**src/rtl/mem_port_arbiter.sv**
```systemverilog
// Two-requester round-robin front end for a single-port memory with an
// optional post-reset zero-fill sweep and registered read responses.
module mem_port_arbiter #(
    parameter int N              = 10,
    parameter int M              = 8,
    parameter bit CLEAR_ON_RESET = 1'b0
) (
    input  logic         clk,
    input  logic         reset,
    input  logic         r0_valid,
    input  logic         r0_we,
    input  logic [N-1:0] r0_addr,
    input  logic [M-1:0] r0_wdata,
    output logic         r0_ready,
    output logic         r0_rvalid,
    output logic [M-1:0] r0_rdata,
    input  logic         r1_valid,
    input  logic         r1_we,
    input  logic [N-1:0] r1_addr,
    input  logic [M-1:0] r1_wdata,
    output logic         r1_ready,
    output logic         r1_rvalid,
    output logic [M-1:0] r1_rdata,
    output logic         mem_we,
    output logic [N-1:0] mem_a,
    output logic [M-1:0] mem_wd,
    input  logic [M-1:0] mem_rd,
    output logic         busy
);

    typedef enum logic {S_CLEAR, S_ARB} state_t;

    state_t         state, state_nxt;
    logic [N-1:0]   clr_cnt;
    logic           last_grant;
    logic           grant0, grant1;

    // NOTE: sequential state uses non-blocking assignments so every register
    // samples pre-edge values regardless of statement order.
    always_ff @(posedge clk or posedge reset) begin
        if (reset) begin
            if (CLEAR_ON_RESET) state <= S_CLEAR;
            else                state <= S_ARB;
            clr_cnt <= '0;
        end else begin
            state <= state_nxt;
            if (state == S_CLEAR) clr_cnt <= clr_cnt + 1'b1;
        end
    end

    // NOTE: every output of this block gets a default first, so no path
    // through the case can leave a signal unassigned and infer a latch.
    always_comb begin
        state_nxt = state;
        grant0    = 1'b0;
        grant1    = 1'b0;
        mem_we    = 1'b0;
        mem_a     = '0;
        mem_wd    = '0;
        busy      = 1'b0;
        case (state)
            S_CLEAR: begin
                busy   = 1'b1;
                mem_we = 1'b1;
                mem_a  = clr_cnt;
                // Terminal compare: leave on the last address, never wrap.
                if (clr_cnt == {N{1'b1}}) state_nxt = S_ARB;
            end
            S_ARB: begin
                grant0 = r0_valid && (!r1_valid || last_grant);
                grant1 = r1_valid && (!r0_valid || !last_grant);
                if (grant0) begin
                    mem_we = r0_we;
                    mem_a  = r0_addr;
                    mem_wd = r0_wdata;
                end else if (grant1) begin
                    mem_we = r1_we;
                    mem_a  = r1_addr;
                    mem_wd = r1_wdata;
                end
            end
            default: state_nxt = S_ARB;
        endcase
    end

    assign r0_ready = grant0;
    assign r1_ready = grant1;

    // NOTE: read data registers are reset as well, because rdata must read
    // zero after reset rather than whatever the last response left behind.
    always_ff @(posedge clk or posedge reset) begin
        if (reset) begin
            r0_rvalid  <= 1'b0;
            r1_rvalid  <= 1'b0;
            r0_rdata   <= '0;
            r1_rdata   <= '0;
            last_grant <= 1'b1;
        end else begin
            r0_rvalid <= grant0 && !r0_we;
            r1_rvalid <= grant1 && !r1_we;
            if (grant0 && !r0_we) r0_rdata <= mem_rd;
            if (grant1 && !r1_we) r1_rdata <= mem_rd;
            if (grant0)      last_grant <= 1'b0;
            else if (grant1) last_grant <= 1'b1;
        end
    end

endmodule
```
**config.mk**
```make
export PLATFORM = ihp-sg13g2
export DESIGN_NAME = mem_port_arbiter
export DESIGN_NICKNAME = d
export VERILOG_FILES = /design/src/rtl/mem_port_arbiter.sv
export SDC_FILE = /design/constraint.sdc
export NUM_CORES = 1
export LEC_CHECK = 0
export ABC_AREA = 1
export BUFFER_PORTS_ARGS = -buffer_cell sg13g2_buf_2
export CORE_UTILIZATION = 47
export DETAILED_ROUTE_END_ITERATION = 7
export PLACE_DENSITY = 0.85
export SLEW_MARGIN = 20
export SYNTH_ARGS = -nofsm -noshare
export SYNTH_HDL_FRONTEND = slang
export SYNTH_SLANG_ARGS = --single-unit
```
**constraint.sdc**
```tcl
create_clock -name clk -period 1.1 [get_ports clk]
set_clock_uncertainty 0.1 [all_clocks]
set_input_delay 0 -clock clk [delete_from_list [all_inputs] [get_ports clk]]
set_output_delay 0 -clock clk [all_outputs]
set_load 0.02 [all_outputs]
```
# Yosys cells after proc, flatten, opt, wreduce, memory -nomap -nowiden
# Cells that the tools add are included.
# word_totals
regBits,30
input_bits,50
word_cells,38
# classes
n_addsub,1
n_eq_ne,1
n_mux,16
bitwise_logic,1
n_reduce_logical,12
# op_table
op,n
$mux W8,3
$mux W10,2
$pmux W10 S2,1
$add A10 B1 Y10 const B,1
$eq A10 B10 Y1 const B,1
$mux W1,9
$logic_not A1 Y1,5
$logic_and A1 B1 Y1,4
$logic_or A1 B1 Y1,2
$pmux W1 S2,1
$reduce_bool A2 Y1,1
$not A1 Y1,1

# Logic depth before layout (Yosys ltp)
# Gate-level depths: netlist (run 1).
# depth
depth_word,6
mapped_depth,8
ltp_nobuf,6

# Least setup slack after synthesis (run 1)
# OpenSTA, ideal clock, no wires.
# synth_timing
path_kind,flip-flop to flip-flop
from,reg state
to,reg clr_cnt[8]
setup_ns,0.120
t_arrival_ns,0.767
t_required_ns,0.880
setup_slack_ns,0.113
stages_incl_launch_ff,7
n_path_buf,1
period_less_slack_ns,0.987
cell_sequence,dfrbpq_1 buf_4 nand2_1 inv_1 nand4_1 nand2_1 nand2_1
# synth_lines
item,line,rtl
"start, declared",33,"state_t state, state_nxt;"
"start signal, assigned",46,state <= state_nxt;
"end signal, assigned",47,if (state == S_CLEAR) clr_cnt <= clr_cnt + 1'b1;
"end, declared",34,logic [N-1:0] clr_cnt;

# Worst setup path after layout (run 1)
# layout_timing
from,reg last_grant
to,out mem_a[6]
# layout_between
elab_chain_cells,6
elab_cells_between_ends,8
# layout_lines
item,line,rtl
"start, declared",35,logic last_grant;
"start signal, assigned",97,last_grant <= 1'b1;
"start signal, assigned",103,if (grant0) last_grant <= 1'b0;
"start signal, assigned",104,else if (grant1) last_grant <= 1'b1;
$logic_not A1 Y1,71,grant1 = r1_valid && (!r0_valid || !last_grant);
$logic_or A1 B1 Y1,71,
$logic_and A1 B1 Y1,71,
$mux W10,76,end else if (grant1) begin
$mux W10 *,72,if (grant0) begin
$pmux W10 S2 *,61,case (state)
"end, declared",25,"output logic [N-1:0] mem_a,"
# Mark *: on every way between the ends. The rest lies on a longest branch, timed or not.

==> impl_results.md, run 1 <==
* Commonest non-fill, non-tap cell in the layout: buf_2
* Syn_nets at 254
* Multiplexer share of the synthesized area at 0
* Worst Hold Endpoint: last_grant
* Crit path max fanout at 5
* Final period utilization at 0.998
* Area grow syn2layout at 51.0%
* Arrival time at the worst endpoint at 1000 ps
* Clock Sinks at 30
* Run status: finished, final reports clean
* Clk buf depth at 2
* Synth warn at 1
* H-tree depth at 3
* Vias per cell at about 4.9
* Synth area leaders: dfrbpq_1, nand2_1, o21ai_1, inv_1, nand3_1
* Routed wire length per instance at around 22 µm
* Worst VDD drop at 7.90 mV
* Yosys cell types at 23
* Most frequent cells in the layout: buf_2, nand2_1, inv_1, dfrbpq_1, o21ai_1
* Gate Count Post-Synth at 204
* Fin. Hold Viols at 0
* Setup crit end kind: output port
* Setup Viol. Count Final at 0
* Largest net degree at the start of global routing at 9
* TritonCTS buffer count at 9
* F_max at 0.911 GHz
* Tapcells at 0
* Initial core utilization at 0.487
* FF-to-FF Start: last_grant
* WP data required at 1000 ps
* Vias in the first global route at 1717
* WL Metal4 at 85 µm
* Seq/Total Area, Yosys at 0.514
* LEAKAGE at 132 nW
* GRT Resource Usage Total at 0.0774
* Hold WC Path Type: in -> reg
* Fin util at 0.735
* Area share of the largest cell type after synthesis at 0.514
* Main combinational cell family by area after synthesis: simple AND/OR/NAND/NOR gates
* Synth Register Bits at 30
* Die W at approximately 110 µm
* Hold Path Stages at 5
* Initial antenna violation count at 0
* Final WS setup at roughly 2.4 ps
* Power Density at 645 mW/mm²
* Port Buffer Count at slightly below 90
* Metal3 wire len at about 3200 µm
* Synthesized cell area at 0.00286 mm²
* Setup Crit Path Kind: reg -> out
* Unrepaired setup endpoints after global routing: true
* Mean Syn Cell Area at 14.0 µm²
* Drt initial violations at 95
* DP Worst Slack at 33.6 ps
* Simple-gate portion of the synthesized area at 0.256
* Pins Over Slew Limit at 0
* Wirelength, routed at 7370 µm
* FF-to-FF End: r1_rdata[4]
* Antenna Nets Post-Route at 0
* Reg2Reg Depth at 8
* First-pass GRT wire length at 10800 µm
* RePlAce Congestion at a little over 0.5
* Root buf cell: buf_4
* Layout Nets at 385
* Die area at roughly 0.013 mm²
* Xor/xnor share of the synthesized area at 0.0254
* Skew-Pair Late Insertion Delay at between 200 and 250 ps
* Hold path start: r0_valid
* CTS tree: done
* DRC viols at 0
* Share of cells above drive strength 1 at 0.418
* N_diodes at 0
* Rows at 20
* Via count at about 1700
* Io pins at 90
* Max_cap viols at 0
* Final critical-path required period at about 1100 ps
* Post-DP HPWL at roughly 5700 µm
* Slew @ Worst Pin at ~240 ps
* Core Footprint at a little under 0.006 mm²
* First-pass iteration count of the detailed router at 4
* Post-synth top area cell: dfrbpq_1
* Post-synthesis compound-gate area fraction at 0.101
* Wire length on Metal2 at between 4000 and 5000 µm
* Relative slew slack at 0.903
* Startpoint types: flip-flop
* R2r setup slk at 10 ps
* Gr ovfl total at 0
* Max-fanout violation count at 0
* Height of the chip at roughly 110 µm
* Clock-pin slew on the worst setup and hold paths at roughly 40 ps
[timing repair]
action / CTS / global route
pin swaps: 2 / 4
setup buffers: 6 / 4
hold endpoints to repair: 18 / 0
setup endpoints to repair: 18 / 34
cloned: 0 / 0
hold buffers: 10 / 0
gates resized for setup: 22 / 23
[cells by family after synthesis]
group	Yosys count
AOI/OAI and AO/OA	31
and+or+nand+nor	92
xor gates and xnor gates	5
DFF	30
buffers and inverters	46
[cell type report]
| cell class | instances | area [µm²] |
|---|---|---|
| flip-flops and latches | 30 | 1470 |
| multi-input cells | 128 | 1160 |
| fillers | 272 | 1560 |
| inverters | 39 | 220 |
| clock inverters | 2 | 10.9 |
| repair buffers | 127 | 1330 |
| clock buffers | 9 | 131 |
[layer usage]
metal   vias up  track usage  share of wire
Metal1      916            -              -
Metal2      721        0.197           0.56
Metal3       14        0.121           0.43
Metal4        0            0          0.012
Metal5        -            0              0
[sequential cells by signal (all words and copies together) (netlist names)]
name / cells
clr_cnt: 10
last_grant: 1
r0_rdata: 8
r0_rvalid: 1
r1_rdata: 8
r1_rvalid: 1
state: 1
[worst max path at each step]
stage	from	to
after global routing	last_grant	mem_a[6]
after global placement	state	clr_cnt[2]
after CTS	last_grant	mem_a[6]
after floorplan	state	clr_cnt[8]
final	last_grant	mem_a[6]
after detailed placement	state	clr_cnt[2]
[Yosys cell counts (all sizes together)]
| cell type | instances |
|---|---|
| nand2 | 64 |
| buf | 7 |
| nand3 | 11 |
| o21ai | 25 |
| dfrbpq | 30 |
| nand2b | 2 |
| nor2b | 2 |
| xor2 | 3 |
| and3 | 1 |
| xnor2 | 2 |
| inv | 39 |
| nor2 | 6 |
| a21oi | 5 |
| a21o | 1 |
| nor3 | 2 |
| nand4 | 4 |
[worst max-delay path: stages, from the launching register on]
cell      delay [ps]
dfrbpq_2         200
nand2_2           40
inv_2             30
nor3_2           100
buf_8            110
buf_8             70
a21oi_2           60
o21ai_1           60
buf_2            130
[report_power, final]
part	internal, mW	switching (mW)
clock network	0.304	0.251
logic	0.271	0.306
registers	1.61	0.0407
total	2.19	0.598
[through the flow]
step	power (mW)	setup TNS (ps)	hold WS, ps	area (µm²)	std cells
6_report	2.79	0	44.2	4320	335
5_1_grt	2.91	-1230	31.6	4320	335
4_1_cts	2.76	-103	46.3	4180	331
3_5_place_dp	2.16	0	79.5	3750	304
3_3_place_gp	2.14	0	71.4	3750	304
2_1_floorplan	1.91	0	-0.609	2860	204
Power figures use the tool's default switching activity.
==> run 2: changes to the inputs <==
--- a/config.mk
+++ b/config.mk
@@ -10,6 +10,7 @@
 export CORE_UTILIZATION = 47
 export DETAILED_ROUTE_END_ITERATION = 7
 export PLACE_DENSITY = 0.85
+export REMOVE_ABC_BUFFERS = 1
 export SLEW_MARGIN = 20
 export SYNTH_ARGS = -nofsm -noshare
 export SYNTH_HDL_FRONTEND = slang
==> impl_results.md, run 2 (same netlist as run 1, synthesis figures left out) <==
* Run status: complete, but fails checks (was finished, final reports clean)
* Violated checks: setup timing
* TritonCTS buffer count at 9 (unchanged)
* CP max-delay cell: dfrbpq_2 (unchanged)
* H-tree depth at 3 (unchanged)
* Rows at 20 (unchanged)
* First-pass iteration count of the detailed router at 4 (unchanged)
* F_max at 0.898 GHz (was 0.911 GHz)
* Layout Nets at 383 (was 385)
* Largest net degree at the start of global routing at 9 (unchanged)
* Pins Over Slew Limit at 0 (unchanged)
* DRC viols at 0 (unchanged)
* Largest register FFs at 10 (unchanged)
* Post-DP HPWL at 5710 µm (was 5650 µm)
* Hold WC Path Type: in -> reg (unchanged)
* Antenna Nets Post-Route at 0 (unchanged)
* Initial core utilization at 0.487 (unchanged)
* Critical Path Max Stage Delay at 200 ps (about the same)
* Arrival time at the worst endpoint at 1010 ps (was 1000 ps)
* Metal3 wire len at 2810 µm (was 3160 µm)
* Clock Sinks at 30 (unchanged)
* WP data required at 1000 ps (about the same)
* Max-fanout violation count at 0 (unchanged)
* Wirelength, routed at 7710 µm (was 7370 µm)
* Final critical-path required period at 1110 ps (was 1100 ps)
* Slew @ Worst Pin at 230 ps (was 244 ps)
* Vias per cell at 5.24 (was 4.93)
* DP Worst Slack at 48.7 ps (was 33.6 ps)
* Clock-pin slew on the worst setup and hold paths at 40 ps (about the same)
* Routed wire length per instance at 23.2 µm (was 22.0 µm)
* Setup Crit Path Kind: reg -> out (unchanged)
* Port Buffer Count at 89 (unchanged)
* Commonest non-fill, non-tap cell in the layout: buf_2 (unchanged)
* Unrepaired setup endpoints after global routing: true (unchanged)
* Fin. Hold Viols at 0 (unchanged)
* Core Footprint at 0.00588 mm² (unchanged)
* Final WS setup at -14.0 ps (was 2.43 ps)
* WL Metal4 at 311 µm (was 85 µm)
* Skew-Pair Late Insertion Delay at 210 ps (about the same)
* Startpoint types: flip-flop (unchanged)
* Crit-path cells: nand2_2 -> inv_2 -> nor3_2 -> buf_8 -> buf_8 -> a21oi_2 -> o21ai_1 -> buf_2 (unchanged)
* Max_cap viols at 0 (unchanged)
* Biggest registers after layout: clr_cnt: 10 flops, r0_rdata: 8 flops, r1_rdata: 8 flops (unchanged)
* RePlAce Congestion at 0.473 (was 0.508)
* Relative slew slack at 0.908 (was 0.903)
* LEAKAGE at 135 nW (was 132 nW)
* Power Density at 655 mW/mm² (was 645 mW/mm²)
* Die W at 113 µm (unchanged)
* Share of cells above drive strength 1 at 0.384 (was 0.418)
* Drt initial violations at 102 (was 95)
* Gr ovfl total at 0 (unchanged)
* CP most frequent cell: buf_8 (unchanged)
* Clk buf depth at 2 (unchanged)
* Worst VDD drop at 11.6 mV (was 7.90 mV)
* Vias in the first global route at 1753 (was 1717)
* Wire length on Metal2 at 4580 µm (was 4120 µm)
* First-pass GRT wire length at 11500 µm (was 10800 µm)
* Crit path max fanout at 6 (was 5)
* CTS tree: done (unchanged)
* Tapcells at 0 (unchanged)
* Io pins at 90 (unchanged)
* Height of the chip at 113 µm (unchanged)
* Setup crit end kind: output port (unchanged)
* Root buf cell: buf_4 (unchanged)
* Fin util at 0.722 (was 0.735)
* N_diodes at 0 (unchanged)
* Die area at 0.0128 mm² (unchanged)
* Register with the most flip-flops: clr_cnt (unchanged)
* Via count at 1746 (was 1651)
* Final period utilization at 1.01 (was 0.998)
* Setup Viol. Count Final at 4 (was 0)
* Area grow syn2layout at 48.3% (was 51.0%)
* GRT Resource Usage Total at 0.0818 (was 0.0774)
* Initial antenna violation count at 0 (unchanged)
* Most frequent cells in the layout: buf_2, nand2_1, inv_1, dfrbpq_1, o21ai_1 (unchanged)
run 2: changes by cell type in the layout (fill, tap and decap cells not counted), moves of 2 or more:
| cell | previous run | this run |
|---|---|---|
| buf_4 | 11 | 9 |
| nand2_1 | 49 | 54 |
| buf_1 | 12 | 16 |
| inv_2 | 4 | 1 |
| buf_8 | 8 | 6 |
| nand2_2 | 15 | 10 |
| buf_2 | 95 | 93 |
| inv_1 | 37 | 40 |
run 2: metal layers:
layer | up-vias | GRT usage | part of all wire
Metal4 | 0 | 0.00454 | 0.040
Metal5 | - | 0 | 0
Metal2 | 783 | 0.234 | 0.59
Metal1 | 909 | - | -
Metal3 | 54 | 0.105 | 0.37
run 2: what timing repair did:
action,4_1_cts,5_1_grt
endpoints found under the hold margin,19,0
endpoints found under the setup margin,18,35
pin swaps,1,1
gates resized for setup,15,13
hold buffers,10,0
setup buffers,5,4
run 2: layout make-up:
type                       count  area (µm²)
clock buffer                   9         131
clock inverter                 2        10.9
timing repair buffer         125        1260
fill                         275        1630
sequential                    30        1470
multi-input combinational    128        1150
inverter                      39         214
run 2: critical path, delay by kind of cell (launching register included):
kind	cells	cell delay (ps)
AOI/OAI and AO/OA	2	100
DFF	1	200
buffers and inverters	4	350
and+or+nand+nor	2	150
run 2: through the flow:
stage	TNS [ps]	cells	instance area [µm²]	power [mW]	hold slack (ps)
floorplan	-4770	197	2780	1.90	-0.609
global route	-1080	333	4240	2.88	4.30
detailed placement	0	304	3740	2.16	76.6
CTS	-52.3	329	4170	2.76	8.64
global placement	0	304	3740	2.14	71.7
finish	-24.2	333	4240	2.78	6.85
run 2: worst paths after layout:
kind	depth (start not counted)	end	slack, ps	startpoint
max reg2reg	7	r0_rdata[7]	60	last_grant
min in group asynchronous	3	clr_cnt[6]	380	reset
min reg2reg	2	r0_rdata[5]	190	r0_rdata[5]
max	8	mem_a[6]	-10	last_grant
max in group asynchronous	4	r1_rvalid	210	reset
min	4	r1_rvalid	7	r0_valid
run 2: power by group:
| group | total, mW | switching, mW | internal (mW) |
|---|---|---|---|
| Sequential | 1.65 | 0.0381 | 1.61 |
| Clock | 0.564 | 0.260 | 0.304 |
| Combinational | 0.563 | 0.304 | 0.259 |
| Total | 2.78 | 0.602 | 2.18 |
==> run 3: changes to the inputs <==
--- a/config.mk
+++ b/config.mk
@@ -7,9 +7,10 @@
 export LEC_CHECK = 0
 export ABC_AREA = 1
 export BUFFER_PORTS_ARGS = -buffer_cell sg13g2_buf_2
-export CORE_UTILIZATION = 47
+export CORE_MARGIN = 25
+export CORE_UTILIZATION = 42
 export DETAILED_ROUTE_END_ITERATION = 7
-export PLACE_DENSITY = 0.85
+export PLACE_DENSITY = 0.8
 export REMOVE_ABC_BUFFERS = 1
 export SLEW_MARGIN = 20
 export SYNTH_ARGS = -nofsm -noshare
==> constraint.sdc (replaced) <==
create_clock -name clk -period 0.95 [get_ports clk]
set_clock_uncertainty 0.1 [all_clocks]
set_input_delay 0 -clock clk [delete_from_list [all_inputs] [get_ports clk]]
set_output_delay 0 -clock clk [all_outputs]
set_load 0.02 [all_outputs]
==> impl_results.md, run 3 (same netlist as run 1, synthesis figures left out) <==
* Clock Sinks at 30 (unchanged)
* Relative slew slack at 0.910 (was 0.908)
* Crit path max fanout at 7 (was 6)
* Reg2Reg Depth at 9 (was 7)
* Unrepaired setup endpoints after global routing: true (unchanged)
* LEAKAGE at 162 nW (was 135 nW)
* Startpoint types: flip-flop (unchanged)
* Port Buffer Count at 89 (unchanged)
* Gr ovfl total at 0 (unchanged)
* Max_cap viols at 0 (unchanged)
* Die area at 0.0176 mm² (was 0.0128 mm²)
* Hold WC Path Type: in -> reg (unchanged)
* Vias in the first global route at 1807 (was 1753)
* Total power at 3.30 mW (was 2.78 mW)
* Max-fanout violation count at 0 (unchanged)
* Setup crit end kind: output port (unchanged)
* Skew-Pair Late Insertion Delay at 210 ps (about the same)
* Fill cell total of the finished layout at 291 (was 275)
* F_max at 0.892 GHz
* Share of cells above drive strength 1 at 0.453 (was 0.384)
* Rows at 21 (was 20)
* Final critical-path required period at 1120 ps
* First-pass GRT wire length at 12800 µm (was 11500 µm)
* Io pins at 90 (unchanged)
* Root buf cell: buf_4 (unchanged)
* Post-DP HPWL at 6640 µm (was 5710 µm)
* Wire length on Metal2 at 5140 µm (was 4580 µm)
* H-tree depth at 3 (unchanged)
* Area grow syn2layout at 61.6% (was 48.3%)
* CTS tree: done (unchanged)
* Critical Path Max Stage Delay at 190 ps (was 200 ps)
* RePlAce Congestion at 0.596 (was 0.473)
* Worst Setup SP: last_grant (unchanged)
* Largest register FFs at 10 (unchanged)
* Setup crit end: mem_wd[7] (was mem_a[6])
* Crit-path leading delay family: buffers and inverters (unchanged)
* FF-to-FF Start: last_grant (unchanged)
* Tapcells at 0 (unchanged)
* Clk buf depth at 2 (unchanged)
* Die W at 133 µm (was 113 µm)
* Highest Signal Layer: Metal5 (was Metal4)
* Crit-path cells: nand2_2 -> inv_2 -> nor3_2 -> buf_8 -> buf_16 -> nand2_1 -> o21ai_1 -> buf_2 (was nand2_2 -> inv_2 -> nor3_2 -> buf_8 -> buf_8 -> a21oi_2 -> o21ai_1 -> buf_2)
* R2r setup slk at -110 ps (was 60 ps)
* WL Metal4 at 248 µm (was 311 µm)
* Violated checks: setup timing (unchanged)
* Biggest registers after layout: clr_cnt: 10 flops, r0_rdata: 8 flops, r1_rdata: 8 flops (unchanged)
* Final WS setup at -170 ps (was -14.0 ps)
* FF-to-FF End: r0_rvalid (was r0_rdata[7])
* Layout Nets at 408 (was 383)
* Setup Crit Path Kind: reg -> out (unchanged)
* Drt initial violations at 95 (was 102)
* Fin. Hold Viols at 0 (unchanged)
* Worst path buffer plus inverter count at 4 (unchanged)
* Hold_ws at 29.9 ps (was 6.85 ps)
* Most frequent cells in the layout: buf_2, inv_1, nand2_1, buf_1, nand2_2 (was buf_2, nand2_1, inv_1, dfrbpq_1, o21ai_1)
* Initial core utilization at 0.439 (was 0.487)
* Vias per cell at 5.15 (was 5.24)
* CP max-delay cell: dfrbpq_2 (unchanged)
* Stages on worst setup path at 8 (unchanged)
* Wirelength, routed at 8600 µm (was 7710 µm)
* N_diodes at 0 (unchanged)
* Metal3 wire len at 3200 µm (was 2810 µm)
* Worst VDD drop at 8.44 mV (was 11.6 mV)
* Slew @ Worst Pin at 225 ps (was 230 ps)
* First-pass iteration count of the detailed router at 4 (unchanged)
* Height of the chip at 133 µm (was 113 µm)
* WP data required at 850 ps (was 1000 ps)
* Via count at 1843 (was 1746)
* Routed wire length per instance at 24.0 µm (was 23.2 µm)
* TritonCTS buffer count at 9 (unchanged)
* TNS Setup at -4480 ps (was -24.2 ps)
* GRT Resource Usage Total at 0.0666 (was 0.0818)
* Initial antenna violation count at 0 (unchanged)
* Arrival time at the worst endpoint at 1020 ps (was 1010 ps)
* Fin util at 0.710 (was 0.722)
* Power Density at 713 mW/mm² (was 655 mW/mm²)
* Setup Viol. Count Final at 39 (was 4)
* Pins Over Slew Limit at 0 (unchanged)
* Core Footprint at 0.00652 mm² (was 0.00588 mm²)
* Antenna Nets Post-Route at 0 (unchanged)
* Largest net degree at the start of global routing at 9 (unchanged)
* DRC viols at 0 (unchanged)
* Run status: complete, but fails checks (unchanged)
* Final period utilization at 1.18
* Commonest non-fill, non-tap cell in the layout: buf_2 (unchanged)
* Register with the most flip-flops: clr_cnt (unchanged)
* Clock-pin slew on the worst setup and hold paths at 40 ps (about the same)
[run 3: worst min path at each step]
stage	from	to	slack [ps]	cells past startpoint
global route	r0_we	r0_rdata[5]	20	4
detailed placement	mem_rd[4]	r1_rdata[4]	80	3
floorplan	mem_rd[0]	r1_rdata[0]	-0.6	2
CTS	reset	clr_cnt[5]	40	3
finish	r0_we	r0_rdata[5]	30	4
global placement	mem_rd[1]	r1_rdata[1]	70	3
[run 3: final cells by class]
type | count | area [µm²] | area share
Timing Repair Buffer | 150 | 1570 | 0.341
Sequential cell | 30 | 1480 | 0.319
Multi-Input combinational cell | 128 | 1210 | 0.263
Inverter | 39 | 216 | 0.0467
Clock buffer | 9 | 131 | 0.0283
Clock inverter | 2 | 10.9 | 0.00235
[run 3: what timing repair did]
item | 4_1_cts | 5_1_grt
setup buffers | 11 | 5
cloned | 0 | 0
resized for setup | 40 | 25
pin swaps | 6 | 8
endpoints found under the hold margin | 17 | 0
hold buffers | 9 | 0
endpoints found under the setup margin | 38 | 44
[run 3: power breakdown]
group / switching [mW] / internal, mW
registers: 0.0447 / 1.87
clock network: 0.295 / 0.352
logic: 0.384 / 0.352
total: 0.724 / 2.57
[run 3: stage by stage]
stage | setup WS [ps] | area, µm² | cells
after floorplan | -637 | 2780 | 197
after global placement | 8.88 | 3920 | 325
after detailed placement | -49.5 | 3920 | 325
after CTS | -168 | 4520 | 356
after global routing | -272 | 4620 | 358
final | -170 | 4620 | 358
[run 3: metal layers]
metal / up-vias / track usage
Metal2: 832 / 0.188
Metal4: 3 / 0.00105
Metal5: - / 0
Metal1: 963 / -
Metal3: 45 / 0.0892
[run 3: worst min-delay path: stages]
cell and delay [ps]:
buf_2 60, nand2b_2 110, buf_2 90, o21ai_1 50
